===== src/rtl/flash_audio_streamer.sv =====
`default_nettype none
// ============================================================================
// Module      : flash_audio_streamer
// Description : Streams PCM samples from flash over an Avalon-MM read master.
//               It emits one sample per sample_tick and keeps one prefetched
//               word. Define FLASH_STREAM_VOLUME_EN to add the volume[2:0]
//               input, which attenuates each sample by an arithmetic shift.
// Revision    : 1.0 - initial release
// ============================================================================
module flash_audio_streamer #(
    parameter int ADDR_W   = 23,
    parameter int DATA_W   = 32,
    parameter int SAMPLE_W = 8
) (
    input  logic                clk,
    input  logic                reset_n,
    input  logic                sample_tick,
    input  logic                pause,
    input  logic                reverse,
    input  logic                loop_en,
    input  logic [ADDR_W-1:0]   start_addr,
    input  logic [ADDR_W-1:0]   end_addr,
    input  logic                restart,
`ifdef FLASH_STREAM_VOLUME_EN
    input  logic [2:0]          volume,
`endif
    output logic                flash_mem_read,
    output logic [ADDR_W-1:0]   flash_mem_address,
    output logic [5:0]          flash_mem_burstcount,
    output logic [3:0]          flash_mem_byteenable,
    input  logic                flash_mem_waitrequest,
    input  logic [DATA_W-1:0]   flash_mem_readdata,
    input  logic                flash_mem_readdatavalid,
    output logic [SAMPLE_W-1:0] audio_sample,
    output logic                sample_valid,
    output logic                done,
    output logic                overrun
);

    localparam logic [5:0] c_burst_one  = 6'd1;
    localparam logic [3:0] c_all_bytes  = 4'b1111;

    typedef enum logic [1:0] {
        S_IDLE      = 2'd0,
        S_REQ       = 2'd1,
        S_WAIT_DATA = 2'd2
    } state_t;

    state_t              r_state;
    logic                r_read;
    logic [ADDR_W-1:0]   r_addr;
    logic [ADDR_W-1:0]   r_ptr;
    logic                r_loaded;
    logic                r_dir;
    logic [DATA_W-1:0]   r_buf;
    logic                r_full;
    logic                r_half;
    logic                r_pending;
    logic                r_discard;
    logic [SAMPLE_W-1:0] r_sample;
    logic                r_valid;
    logic                r_done;
    logic                r_overrun;

    logic                w_run;
    logic                w_tick;
    logic                w_demand;
    logic                w_drop;
    logic                w_land;
    logic                w_launch;
    logic                w_edge;
    logic [ADDR_W-1:0]   w_fetch_addr;
    logic [ADDR_W-1:0]   w_next_ptr;
    logic [15:0]         w_land_half;
    logic [15:0]         w_buf_half;
    logic [2:0]          w_vol;

`ifdef FLASH_STREAM_VOLUME_EN
    assign w_vol = volume;
`else
    assign w_vol = 3'd0;
`endif

    function automatic logic [SAMPLE_W-1:0] f_trim(input logic [15:0] half,
                                                   input logic [2:0]  vol);
        logic signed [15:0] scaled;
        scaled = $signed(half) >>> vol;
        return scaled[15:16-SAMPLE_W];
    endfunction

    // A pended tick counts as demand only while playback is allowed to advance.
    assign w_run    = !pause && !r_done && !restart;
    assign w_tick   = sample_tick && w_run;
    assign w_demand = w_tick || (r_pending && w_run);
    assign w_drop   = w_tick && r_pending;

    assign w_land   = (r_state == S_WAIT_DATA) && flash_mem_readdatavalid
                      && !r_discard && !restart;
    assign w_launch = (r_state == S_IDLE) && !r_full && !r_done && !restart;

    assign w_fetch_addr = r_loaded ? r_ptr : start_addr;

    // First half of a word depends on the direction latched for that word.
    assign w_land_half = r_dir ? flash_mem_readdata[31:16] : flash_mem_readdata[15:0];
    assign w_buf_half  = (r_dir ^ r_half) ? r_buf[31:16] : r_buf[15:0];

    always_comb begin
        w_edge     = 1'b0;
        w_next_ptr = r_ptr;
        if (reverse) begin
            w_edge     = (r_ptr <= start_addr);
            w_next_ptr = w_edge ? end_addr : (r_ptr - 1'b1);
        end else begin
            w_edge     = (r_ptr >= end_addr);
            w_next_ptr = w_edge ? start_addr : (r_ptr + 1'b1);
        end
    end

    always_ff @(posedge clk or negedge reset_n) begin
        if (!reset_n) begin
            r_state   <= S_IDLE;
            r_read    <= 1'b0;
            r_addr    <= '0;
            r_ptr     <= '0;
            r_loaded  <= 1'b0;
            r_dir     <= 1'b0;
            r_buf     <= '0;
            r_full    <= 1'b0;
            r_half    <= 1'b0;
            r_pending <= 1'b0;
            r_discard <= 1'b0;
            r_sample  <= '0;
            r_valid   <= 1'b0;
            r_done    <= 1'b0;
            r_overrun <= 1'b0;
        end else begin
            r_valid <= 1'b0;

            case (r_state)
                S_IDLE: begin
                    if (w_launch) begin
                        r_state <= S_REQ;
                        r_read  <= 1'b1;
                        r_addr  <= w_fetch_addr;
                        if (!r_loaded) begin
                            r_ptr    <= start_addr;
                            r_loaded <= 1'b1;
                            r_dir    <= reverse;
                        end
                    end
                end
                S_REQ: begin
                    if (!flash_mem_waitrequest) begin
                        r_state <= S_WAIT_DATA;
                        r_read  <= 1'b0;
                    end
                end
                S_WAIT_DATA: begin
                    if (flash_mem_readdatavalid) begin
                        r_state   <= S_IDLE;
                        r_discard <= 1'b0;
                    end
                end
                default: begin
                    r_state <= S_IDLE;
                    r_read  <= 1'b0;
                end
            endcase

            if (w_land) begin
                r_buf  <= flash_mem_readdata;
                r_full <= 1'b1;
                r_half <= w_demand;
            end

            // A waiting tick is served straight from the bus in the landing cycle.
            if (w_land && w_demand) begin
                r_sample  <= f_trim(w_land_half, w_vol);
                r_valid   <= 1'b1;
                r_pending <= 1'b0;
            end else if (r_full && w_demand) begin
                r_sample  <= f_trim(w_buf_half, w_vol);
                r_valid   <= 1'b1;
                r_pending <= 1'b0;
                if (!r_half) begin
                    r_half <= 1'b1;
                end else begin
                    r_half <= 1'b0;
                    r_full <= 1'b0;
                    r_dir  <= reverse;
                    if (w_edge && !loop_en) begin
                        r_done <= 1'b1;
                    end else begin
                        r_ptr <= w_next_ptr;
                    end
                end
            end else if (w_tick) begin
                r_pending <= 1'b1;
            end

            if (w_drop) begin
                r_overrun <= 1'b1;
            end

            // An accepted or still-stalled read must finish on the bus; its data is dropped.
            if (restart) begin
                r_loaded  <= 1'b0;
                r_full    <= 1'b0;
                r_half    <= 1'b0;
                r_pending <= 1'b0;
                r_done    <= 1'b0;
                r_overrun <= 1'b0;
                r_valid   <= 1'b0;
                r_discard <= (r_state == S_REQ)
                             || ((r_state == S_WAIT_DATA) && !flash_mem_readdatavalid);
            end
        end
    end

    // Outside a request the address previews the next fetch location.
    assign flash_mem_address    = (r_state == S_REQ) ? r_addr : w_fetch_addr;
    assign flash_mem_read       = r_read;
    assign flash_mem_burstcount = c_burst_one;
    assign flash_mem_byteenable = c_all_bytes;
    assign audio_sample         = r_sample;
    assign sample_valid         = r_valid;
    assign done                 = r_done;
    assign overrun              = r_overrun;

endmodule
`default_nettype wire


===== config.mk =====
export PLATFORM = ihp-sg13g2
export DESIGN_NAME = flash_audio_streamer
export DESIGN_NICKNAME = d
export VERILOG_FILES = /design/src/rtl/flash_audio_streamer.sv
export SDC_FILE = /design/constraint.sdc
export NUM_CORES = 1
export LEC_CHECK = 0
export ABC_AREA = 1
export BUFFER_PORTS_ARGS = -buffer_cell sg13g2_buf_2
export CAP_MARGIN = 20
export CORE_ASPECT_RATIO = 0.6
export CORE_MARGIN = 20
export CORE_UTILIZATION = 42
export DETAILED_ROUTE_END_ITERATION = 8
export HOLD_SLACK_MARGIN = 0.03
export PLACE_DENSITY_LB_ADDON = 0.15
export RECOVER_POWER = 100
export REMOVE_ABC_BUFFERS = 1
export SLEW_MARGIN = 20
export SYNTH_ARGS = -nofsm -noshare
export SYNTH_HDL_FRONTEND = slang
export SYNTH_SLANG_ARGS = --single-unit

===== constraint.sdc =====
create_clock -name clk -period 2.9 [get_ports clk]
set_input_delay 0 -clock clk [delete_from_list [all_inputs] [get_ports clk]]
set_output_delay 0 -clock clk [all_outputs]
set_load 0.01 [all_outputs]

Word level (Yosys, flattened, before mapping):

Cells that the tools add are included.

* logic and storage cells: 126
* bits of input ports: 87
* bits in registers: 98

* bitwise operators: 2
* magnitude comparators: 2
* muxes and demuxes: 58
* reductions and logical operators: 41
* eq/ne operators: 6
* add/sub/neg operators: 2

Operators with widths (count)
* $mux 23: 11
* $mux 1: 38
* $mux 16: 2
* $add 23x1->23 const B: 1
* $ge 23x23->1: 1
* $le 23x23->1: 1
* $sub 23x1->23 const B: 1
* $reduce_bool 2->1: 9
* $mux 8: 2
* $logic_and 1x1->1: 15
* $ne 2x2->1 const B: 4
* $logic_not 1->1: 7
* $mux 2: 3
* $pmux 2 s3: 1
* $reduce_and 2->1: 3
* $reduce_and 3->1: 2
* $reduce_and 4->1: 1
* $reduce_bool 4->1: 1
* $pmux 1 s3: 1
* $eq 2x1->1 const B: 1
* $eq 2x2->1 const B: 1
* $logic_not 2->1: 1
* $logic_or 1x1->1: 2
* $not 1->1: 1
* $xor 1x1->1: 1

Depth between registers and ports, before layout:

Gate-level depths: netlist of the first run.

* depth after elaboration: 10
* gate-level depth with buffers: 25
* mapped depth without buffers: 23

Worst setup path after synthesis of the first run:

No wires, ideal clock.

* path kind: flip-flop to flip-flop
* start: reg r_ptr[1]
* end: reg r_ptr[18]
* slack: 0.978 ns
* path buffers: 2
* setup time: 0.125 ns
* required time: 2.775 ns
* stages on the path, launching flop included: 17
* data arrival time: 1.797 ns
* cell sequence: dfrbpq_1 > buf_16 > nand3_1 > nor2_1 > nand2_2 > nor2_1 > nand3_1 > nor3_2 > nand4_1 > buf_1 > nor3_2 > nand2_1 > xnor2_1 > o21ai_1 > nand2_2 > nand2_2 > nand3_1

* word-level cells in the longest chain between the ends: 7

Ends and longest elaborated chain
* from (decl): RTL line 52 `logic [ADDR_W-1:0] r_ptr;`
* from (signal assigned): RTL line 146 `r_ptr <= start_addr;`
* from (signal assigned): RTL line 194 `r_ptr <= w_next_ptr;`
* $add 23x1->23 (tied with other cells): RTL line 115 `w_next_ptr = w_edge ? start_addr : (r_ptr + 1'b1);`
* $mux 23 (tied with other cells): RTL line 115
* $mux 23 or $logic_and 1x1->1 (tied branches): RTL line 110, 191
* $mux 23 (*): RTL line 191 `if (w_edge && !loop_en) begin`
* $mux 23 (*): RTL line 185 `if (!r_half) begin`
* $mux 23 (*): RTL line 181 `end else if (r_full && w_demand) begin`
* $mux 23 (*): RTL line 177 `if (w_land && w_demand) begin`

Mark *: on every way between the ends. The rest lies on a longest branch, timed or not.
A chain may end at the register's enable or synchronous reset.

Worst setup path after layout of the first run:

* start: reg r_ptr[5]
* end: reg r_ptr[0]

* word-level cells in the longest chain between the ends: 7

Ends and longest elaborated chain (RTL line)
* $ge 23x23->1 or $le 23x23->1 (tied branches): 114, 111
* $mux 23 (tied with other cells): 115
* $mux 23 or $logic_and 1x1->1 (tied branches): 110, 191
* $mux 23 (*): 191
* $mux 23 (*): 185
* $mux 23 (*): 181
* $mux 23 (*): 177

Marked as above.

==> impl_metrics.env, run 1 <==
export IMPL_status="finished with violations"
export IMPL_violations="fanout limit"
export IMPL_cts_setup_buffers=0
export IMPL_rsz0062_at_grt="false"
export IMPL_grt_ovfl_total=0
export IMPL_hpwl_um=23970
export IMPL_internal_power_w=0.003861
export IMPL_worst_ep_arrival_time_ns=2.74
export IMPL_synth_cell_type_count=31
export IMPL_worstSkewPairLatency_ns=0.30
export IMPL_hp_class="in2reg"
export IMPL_synthToLayoutAreaGrowth_pct=18.33
export IMPL_cts_buffer_depth=2
export IMPL_p_per_area_nw_per_um2=426.0
export IMPL_die_x_um=257.3
export IMPL_path_max_fanout=7
export IMPL_tns_ns=0
export IMPL_syn_area_per_cell_um2=11.61
export IMPL_postCtsHoldBufs=36
export IMPL_drv_cap=0
export IMPL_worstMarginPinSlew_ns=0.3581
export IMPL_num_rows=33
export IMPL_skew_ns=0.008349
export IMPL_ant_nets=0
export IMPL_fin_crit_sh_pct=88.15
export IMPL_switching_share_pct=35.62
export IMPL_crit_path_start_kind="register"
export IMPL_grt_pass1_wl_um=46310
export IMPL_diodes=0
export IMPL_core_um2=27060
export IMPL_io_buffers=105
export IMPL_place_area_um2=12750
export IMPL_path_class="reg2reg"
export IMPL_dieArea_um2=43830
export IMPL_design_area_um2=14080
export IMPL_hold_viol=0
export IMPL_combPwrFrac_pct=39.0
export IMPL_avgRoutedWirePerCell_um=24.86
export IMPL_r2r_slack_ns=0.34
export IMPL_finalMaxSlewViolations=0
export IMPL_clock_power_share_pct=21.0
export IMPL_final_common_cell="nand2_1"
export IMPL_end_kind="register"
export IMPL_setup_viol=0
export IMPL_nWellTaps=0
export IMPL_yosysTopAreaCell="dfrbpq_1"
export IMPL_syn_area_um2=11900
export IMPL_grt_max_degree=17
export IMPL_vias=6843
export IMPL_leakage_nw=873.3
export IMPL_cts_tree="built"
export IMPL_most_common_layout_cells="nand2_1 (249), inv_1 (148), o21ai_1 (140)"
export IMPL_cp_required_ns=3.08
export IMPL_drv_fanout=1
export IMPL_yosysSeqAreaShare_pct=33.77
export IMPL_drt_first_pass_iters=4
export IMPL_synth_top_area_share_pct=33.77
export IMPL_vias_per_cell=5.693
export IMPL_totalWireLength_um=29880
export IMPL_initial_core_util_pct=43.96
export IMPL_grt_pass1_vias=7206
export IMPL_fin_crit_ns=2.556
export IMPL_slew_headroom_pct=85.72
export IMPL_p_seq_share_pct=40.0
export IMPL_synthTopCellsByArea="dfrbpq_1 (34%), nand2_1 (15%), o21ai_1 (11%)"
export IMPL_ys_warn_count=1
export IMPL_fin_nets=1277
export IMPL_grt_usage_pct=9.119
export IMPL_synth_cells=1025
export IMPL_antenna_found_initial=0
export IMPL_vdd_drop_max_v=0.01214
export IMPL_place_gp_congestion=0.5058
export IMPL_clockRootBuffer="buf_8"
export IMPL_clk_pin_slew_ns=0.03
export IMPL_drt_initial_drc_count=241
export IMPL_layout_drive_gt1_share_pct=8.819
export IMPL_p_switching_w=0.002136
export IMPL_die_h_um=170.4
export IMPL_cts_sinks=82
export IMPL_drc=0
export IMPL_final_core_util_pct=52.02
export IMPL_post_cts_resized=0
export IMPL_fmax_mhz=391.2
export IMPL_ys_ff_latch=82
export IMPL_cts_buffers=17
export IMPL_ioPinCount=132
export IMPL_cts_max_level=4
[power by group through the flow]
| stage | Clock (W) | Combinational [W] | Sequential (W) |
|---|---|---|---|
| after floorplan | 0 | 0.00150 | 0.00240 |
| after detailed placement | 0 | 0.00233 | 0.00241 |
| after global placement | 0 | 0.00232 | 0.00241 |
| after CTS | 0.00128 | 0.00239 | 0.00240 |
| after global routing | 0.00132 | 0.00264 | 0.00244 |
| final | 0.00126 | 0.00234 | 0.00240 |
[per-layer routing]
metal / track usage, % / routed length, um / part of all wire [%] / vias up
Metal1: - / - / - / 3658
Metal4: 0.01009 / 586 / 2.0 / 7
Metal5: 0.08700 / 79 / 0.26 / -
Metal3: 17.03 / 15370 / 51 / 100
Metal2: 19.53 / 13850 / 46 / 3078
[state kept, by name (all words and copies together) (netlist names), 2 cells and up]
register,flops
audio_sample,8
r_addr,23
r_buf,16
r_ptr,23
r_state,2
[Yosys cell counts, drive strengths merged]
library cell  number
xor2               2
nand3b             2
nor2              81
xnor2             23
nand3             46
inv              138
nor4               1
nor2b             13
nand2b            17
dfrbpq            82
nand4              9
nor3              17
a21o               3
buf               74
and2               8
a221oi             1
o21ai            140
a21oi             64
mux2              12
a22oi             30
tielo              1
nand2            260
tiehi              1
[logic make-up after synthesis]
family	Yosys count	synth area share, %
XOR/XNOR	25	3.050
AO/OA/AOI/OAI	238	18.74
AND/OR/NAND/NOR	454	30.46
buffers and inverters	212	12.03
flip-flops	82	33.77
multiplexers	12	1.830
other	2	0.1220
[path summary, 6_finish.rpt]
path	startpoint	to	cells after the start
min in group asynchronous	reset_n	r_pending	2
setup reg to reg	r_ptr[5]	r_ptr[0]	20
hold / removal	loop_en	done	5
hold reg to reg	overrun	overrun	2
setup / recovery	r_ptr[5]	r_ptr[0]	20
max in group asynchronous	reset_n	r_ptr[14]	5
[worst max-delay path: stages, from the launching register on]
cell and delay (ns):
dfrbpq_1 0.25, buf_1 0.17, inv_1 0.14, a22oi_1 0.10
nand2_1 0.08, nand2_1 0.05, nand2_1 0.05, nand2_1 0.04
nand2_1 0.05, nand2_1 0.04, nand2_1 0.05, nand2_1 0.06
nand2_1 0.08, nand2_1 0.14, buf_1 0.21, nand2_1 0.25
inv_1 0.12, a22oi_1 0.07, dlygate4sd3_1 0.41, nand3_1 0.04
nand2_1 0.05
[per-stage QoR]
step,hold slack [ns],setup WS (ns),power [W],std cells
floorplan,0.05272,0.9383,0.003898,959
global placement,0.1566,0.6221,0.004730,1135
detailed placement,0.1711,0.6058,0.004745,1135
CTS,0.03267,0.3957,0.006070,1202
global route,0.05458,0.1655,0.006400,1202
finish,0.04611,0.3437,0.005998,1202
[area by class of cell]
type / count / area (um^2)
Fill cell: 1674 / 12990
Multi-Input combinational cell: 729 / 6416
Sequential cell: 82 / 4017
Timing Repair Buffer: 212 / 1989
Inverter: 138 / 758.4
Clock buffer: 17 / 749.3
Clock inverter: 14 / 76.20
Tie cell: 10 / 72.58
Note: power is estimated with default switching activity, not from simulation.
==> inputs of run 2 (changes only) <==
--- a/config.mk
+++ b/config.mk
@@ -5,7 +5,6 @@
 export SDC_FILE = /design/constraint.sdc
 export NUM_CORES = 1
 export LEC_CHECK = 0
-export ABC_AREA = 1
 export BUFFER_PORTS_ARGS = -buffer_cell sg13g2_buf_2
 export CAP_MARGIN = 20
 export CORE_ASPECT_RATIO = 0.6
==> impl_metrics.env, run 2 <==
export IMPL_status="finished with violations"
export IMPL_violations="fanout limit"
export IMPL_final_core_util_pct=50.12
export IMPL_p_per_area_nw_per_um2=449.7
export IMPL_drt_initial_drc_count=289
export IMPL_cts_buffer_depth=2
export IMPL_max_stage_delay_ns=0.41
export IMPL_combPwrFrac_pct=44.2
export IMPL_syn_area_um2=12770
export IMPL_core_um2=29720
export IMPL_hold_viol=0
export IMPL_cts_tree="built"
export IMPL_critPathCapture="r_ptr[1]"
export IMPL_finalMaxSlewViolations=0
export IMPL_synth_cell_type_count=37
export IMPL_timing_hold_ws_ns=0.06036
export IMPL_initial_core_util_pct=42.98
export IMPL_pre_cts_ws_ns=0.4173
export IMPL_yosysMostFrequentCell="mux2_1"
export IMPL_yosysTopAreaCell="dfrbpq_1"
export IMPL_worstSkewPairLatency_ns=0.31
export IMPL_rr_startpoint="r_ptr[7]"
export IMPL_cp_required_ns=3.08
export IMPL_nWellTaps=0
export IMPL_crit_chain="nand2b_1 > nand3_1 > nor4_1 > a221oi_1 > a221oi_1 > o21ai_1 > a21oi_1 > buf_1 > mux2_1"
export IMPL_drt_first_pass_iters=8
export IMPL_antenna_found_initial=0
export IMPL_skew_ns=0.01796
export IMPL_fmax_mhz=377.2
export IMPL_rr_endpoint="r_ptr[1]"
export IMPL_internal_power_w=0.004564
export IMPL_synth_cells=847
export IMPL_drv_fanout=1
export IMPL_totalWireLength_um=30560
export IMPL_ioPinCount=132
export IMPL_p_switching_w=0.002134
export IMPL_synth_top_area_share_pct=31.45
export IMPL_yosysSeqAreaShare_pct=31.45
export IMPL_grt_pass1_vias=6755
export IMPL_diodes=0
export IMPL_grt_ovfl_total=0
export IMPL_grt_pass1_wl_um=45900
export IMPL_hpwl_um=24330
export IMPL_path_common_cell="a221oi_1"
export IMPL_clk_pin_slew_ns=0.03
export IMPL_switching_share_pct=31.85
export IMPL_reg_top3="r_addr x23, r_ptr x23, r_buf x16"
export IMPL_rr_worst_depth=9
export IMPL_avgRoutedWirePerCell_um=29.81
export IMPL_path_class="reg2reg"
export IMPL_syn_area_per_cell_um2=15.08
export IMPL_most_common_layout_cells="mux2_1 (148), buf_1 (114), o21ai_1 (87)"
export IMPL_worstMarginPinSlew_ns=0.5477
export IMPL_drv_cap=0
export IMPL_vias_per_cell=6.143
export IMPL_fin_crit_ns=2.651
export IMPL_dieArea_um2=46420
export IMPL_fin_crit_sh_pct=91.43
export IMPL_clock_power_share_pct=18.7
export IMPL_final_common_cell="mux2_1"
export IMPL_cts_max_level=4
export IMPL_synthFlopType="dfrbpq_1"
export IMPL_end_kind="register"
export IMPL_place_gp_congestion=0.4966
export IMPL_cts_buffers=17
export IMPL_path_max_fanout=8
export IMPL_setup_viol=0
export IMPL_vias=6297
export IMPL_synthToLayoutAreaGrowth_pct=16.62
export IMPL_ys_ff_latch=82
export IMPL_cpMaxStageDelayCell="a221oi_1"
export IMPL_die_x_um=265.1
export IMPL_slew_headroom_pct=78.16
export IMPL_ant_nets=0
export IMPL_crit_path_start_kind="register"
export IMPL_cp_startpoint="r_ptr[7]"
export IMPL_worst_ep_arrival_time_ns=2.83
export IMPL_p_seq_share_pct=37.1
export IMPL_grt_max_degree=17
export IMPL_leakage_nw=1013
export IMPL_timing_final_ws_setup_ns=0.2486
export IMPL_yosys_top_cells_count="mux2_1 (148), o21ai_1 (87), nand2_1 (83)"
export IMPL_cts_sinks=82
export IMPL_die_h_um=175.1
export IMPL_io_buffers=105
export IMPL_drc=0
export IMPL_fin_nets=1100
export IMPL_ys_warn_count=1
export IMPL_vdd_drop_max_v=0.008017
export IMPL_layout_drive_gt1_share_pct=8.976
export IMPL_rsz0062_at_grt="false"
export IMPL_clockRootBuffer="buf_8"
export IMPL_hp_class="in2reg"
export IMPL_num_rows=35
export IMPL_r2r_slack_ns=0.25
export IMPL_grt_usage_pct=8.601
export IMPL_synthTopCellsByArea="dfrbpq_1 (31%), mux2_1 (21%), o21ai_1 (6.2%)"
export IMPL_fill_cells=1772
==> run 2: repair_timing <==
item,in CTS,in global routing
gates resized for setup,0,0
endpoints found under the hold margin,57,1
setup buffers,0,0
hold buffers,45,1
==> run 2: worst min-delay path by stage <==
| stage | slack, ns | from | cells past startpoint | endpoint |
|---|---|---|---|---|
| 2_1_floorplan | 0.05 | restart | 1 | overrun |
| 3_3_place_gp | 0.16 | flash_mem_waitrequest | 2 | r_state[1] |
| 3_5_place_dp | 0.16 | flash_mem_waitrequest | 2 | r_state[1] |
| 4_1_cts | 0.04 | end_addr[14] | 4 | r_ptr[14] |
| 5_1_grt | 0.05 | end_addr[9] | 4 | r_ptr[9] |
| 6_report | 0.06 | start_addr[1] | 3 | r_ptr[1] |
==> run 2: through the flow <==
stage               setup TNS (ns)  cell area, um^2  std cells  power (W)
finish                           0            14900       1025   0.006698
global route                     0            14900       1025   0.007104
CTS                              0            14970       1024   0.006798
detailed placement               0            13410        948   0.005472
global placement                 0            13410        948   0.005450
floorplan                   -4.538            11880        764   0.004585
==> run 2: routing by layer <==
metal   part of all wire (%)  track usage, %  routed length, um  vias to the layer above
Metal4                   1.4               0                423                        0
Metal5                     0               0                  0                        -
Metal1                     -               -                  -                     3321
Metal2                    47           17.82              14250                     2894
Metal3                    52           16.61              15880                       82
==> run 2: cell type report <==
cell class	count	area [um^2]	area share (%)
Multi-Input combinational cell	633	7550	50.68
Sequential cell	82	4017	26.97
Timing Repair Buffer	230	2219	14.90
Clock buffer	17	749.3	5.030
Inverter	39	212.3	1.425
Clock inverter	14	76.20	0.5116
Tie cell	10	72.58	0.4872
==> run 2: power by group through the flow <==
| stage | registers [W] | logic, W | clock network (W) |
|---|---|---|---|
| floorplan | 0.00256 | 0.00202 | 0 |
| global placement | 0.00250 | 0.00295 | 0 |
| detailed placement | 0.00250 | 0.00297 | 0 |
| CTS | 0.00249 | 0.00303 | 0.00128 |
| global route | 0.00254 | 0.00324 | 0.00132 |
| finish | 0.00249 | 0.00296 | 0.00125 |
==> run 2: critical path, delay by kind of cell (launching register included) <==
kind	cells	cell delay, ns
mux	1	0.20
compound gates	4	1.11
buf+inv	1	0.27
simple gates	3	0.68
flops	1	0.26
==> run 2: logic make-up after synthesis <==
family / after synthesis / share of synthesized area [%]
compound gates: 155 / 12.58
simple gates: 276 / 19.55
mux: 148 / 21.02
buf+inv: 130 / 9.148
other cells: 2 / 0.1136
xor+xnor: 54 / 6.137
flops: 82 / 31.45
==> inputs of run 3 (changes only) <==
--- a/config.mk
+++ b/config.mk
@@ -13,7 +13,6 @@
 export DETAILED_ROUTE_END_ITERATION = 8
 export HOLD_SLACK_MARGIN = 0.03
 export PLACE_DENSITY_LB_ADDON = 0.15
-export RECOVER_POWER = 100
 export REMOVE_ABC_BUFFERS = 1
 export SLEW_MARGIN = 20
 export SYNTH_ARGS = -nofsm -noshare
==> impl_metrics.env, run 3 (synthesis gave the netlist of run 2 again) <==
export IMPL_status="finished with violations"
export IMPL_violations="fanout limit"
export IMPL_p_per_area_nw_per_um2=450.8
export IMPL_io_buffers=105
export IMPL_cts_tree="built"
export IMPL_place_gp_congestion=0.4966
export IMPL_setup_viol=0
export IMPL_drt_first_pass_iters=4
export IMPL_path_class="reg2reg"
export IMPL_antenna_found_initial=0
export IMPL_hold_viol=0
export IMPL_grt_max_degree=17
export IMPL_grt_pass1_vias=6755
export IMPL_clk_pin_slew_ns=0.03
export IMPL_grt_pass1_wl_um=45900
export IMPL_crit_path_start_kind="register"
export IMPL_leakage_nw=1013
export IMPL_holdPathStages=3
export IMPL_fill_cells=1746
export IMPL_metal2_length_um=14190
export IMPL_grt_ovfl_total=0
export IMPL_synthToLayoutAreaGrowth_pct=17.34
export IMPL_end_kind="register"
export IMPL_path_max_fanout=8
export IMPL_fin_crit_sh_pct=86.79
export IMPL_hpwl_um=24330
export IMPL_vias=6295
export IMPL_die_x_um=265.1
export IMPL_pre_cts_ws_ns=0.4173
export IMPL_totalWireLength_um=30550
export IMPL_max_stage_delay_ns=0.41
export IMPL_die_h_um=175.1
export IMPL_worst_ep_arrival_time_ns=2.69
export IMPL_fin_crit_ns=2.517
export IMPL_vias_per_cell=6.141
export IMPL_cts_max_level=4
export IMPL_avgRoutedWirePerCell_um=29.81
export IMPL_post_cts_resized=0
export IMPL_core_um2=29720
export IMPL_crit_chain="nand2b_1 > nand3_1 > nor4_1 > a221oi_1 > a221oi_1 > o21ai_1 > a21oi_2 > buf_1 > mux2_1"
export IMPL_cp_required_ns=3.07
export IMPL_tns_ns=0
export IMPL_drv_fanout=1
export IMPL_rr_worst_depth=9
export IMPL_slew_headroom_pct=79.46
export IMPL_grt_usage_pct=8.601
export IMPL_wl_metal3_um=15850
export IMPL_path_common_cell="a221oi_1"
export IMPL_worstSkewPairLatency_ns=0.31
export IMPL_reg_top3="r_addr x23, r_ptr x23, r_buf x16"
export IMPL_ioPinCount=132
export IMPL_nWellTaps=0
export IMPL_clockRootBuffer="buf_8"
export IMPL_timing_hold_ws_ns=0.06266
export IMPL_drv_cap=0
export IMPL_rsz0062_at_grt="false"
export IMPL_most_common_layout_cells="mux2_1 (148), buf_2 (107), o21ai_1 (87)"
export IMPL_vdd_drop_max_v=0.007964
export IMPL_top_layer_used="Metal4"
export IMPL_drc=0
export IMPL_num_rows=35
export IMPL_timing_final_ws_setup_ns=0.3830
export IMPL_cts_buffers=17
export IMPL_dieArea_um2=46420
export IMPL_diodes=0
export IMPL_layout_drive_gt1_share_pct=13.07
export IMPL_postCtsHoldBufs=45
export IMPL_skew_ns=0.02115
export IMPL_ant_nets=0
export IMPL_hp_class="in2reg"
export IMPL_wl_metal4_um=507
export IMPL_drt_initial_drc_count=282
export IMPL_cts_sinks=82
export IMPL_cpMaxStageDelayCell="a221oi_1"
export IMPL_cts_buffer_depth=2
export IMPL_fin_nets=1100
export IMPL_initial_core_util_pct=42.98
export IMPL_finalMaxSlewViolations=0
export IMPL_worstMarginPinSlew_ns=0.5150
export IMPL_cts_setup_buffers=0
export IMPL_fmax_mhz=397.3
export IMPL_final_common_cell="mux2_1"
==> run 3: area by class of cell <==
| cell class | count | area (um^2) | share of cell area (%) |
|---|---|---|---|
| inverter | 39 | 212.3 | 1.416 |
| multi-input combinational | 633 | 7573 | 50.53 |
| sequential | 82 | 4017 | 26.80 |
| tie | 10 | 72.58 | 0.4842 |
| timing repair buffer | 230 | 2288 | 15.26 |
| clock inverter | 14 | 76.20 | 0.5084 |
| clock buffer | 17 | 749.3 | 4.999 |
==> run 3: per-layer routing <==
layer / GRT usage, % / vias to the layer above
Metal3: 16.61 / 97
Metal4: 0 / 0
Metal5: 0 / -
Metal1: - / 3319
Metal2: 17.82 / 2879
==> run 3: per-stage QoR <==
stage / instances / power (W) / cell area [um^2] / util (%)
3_5_place_dp: 948 / 0.005472 / 13410 / 45.13
2_1_floorplan: 764 / 0.004585 / 11880 / -
6_report: 1025 / 0.006757 / 14990 / 50.43
3_3_place_gp: 948 / 0.005450 / 13410 / 45.13
4_1_cts: 1024 / 0.006798 / 14970 / 50.38
5_1_grt: 1025 / 0.007164 / 14990 / 50.43
==> run 3: path summary, 6_finish.rpt <==
check / startpoint / slack, ns / end
max: r_ptr[7] / 0.38 / r_ptr[1]
min in group asynchronous: reset_n / 0.28 / r_buf[25]
min reg2reg: audio_sample[7] / 0.28 / audio_sample[7]
max reg2reg: r_ptr[7] / 0.38 / r_ptr[1]
max in group asynchronous: reset_n / 1.71 / r_ptr[16]
min: start_addr[1] / 0.06 / r_ptr[1]
==> run 3: critical path, delay by kind of cell, from the launching register on <==
family,cells,cell delay [ns]
buffers and inverters,1,0.24
AND/OR/NAND/NOR,3,0.70
multiplexers,1,0.20
flip-flops,1,0.26
AO/OA/AOI/OAI,4,0.99
==> run 3: power breakdown <==
| part | switching [W] | internal (W) |
|---|---|---|
| Sequential | 0.000262 | 0.00223 |
| Clock | 0.000407 | 0.000841 |
| Combinational | 0.00147 | 0.00155 |
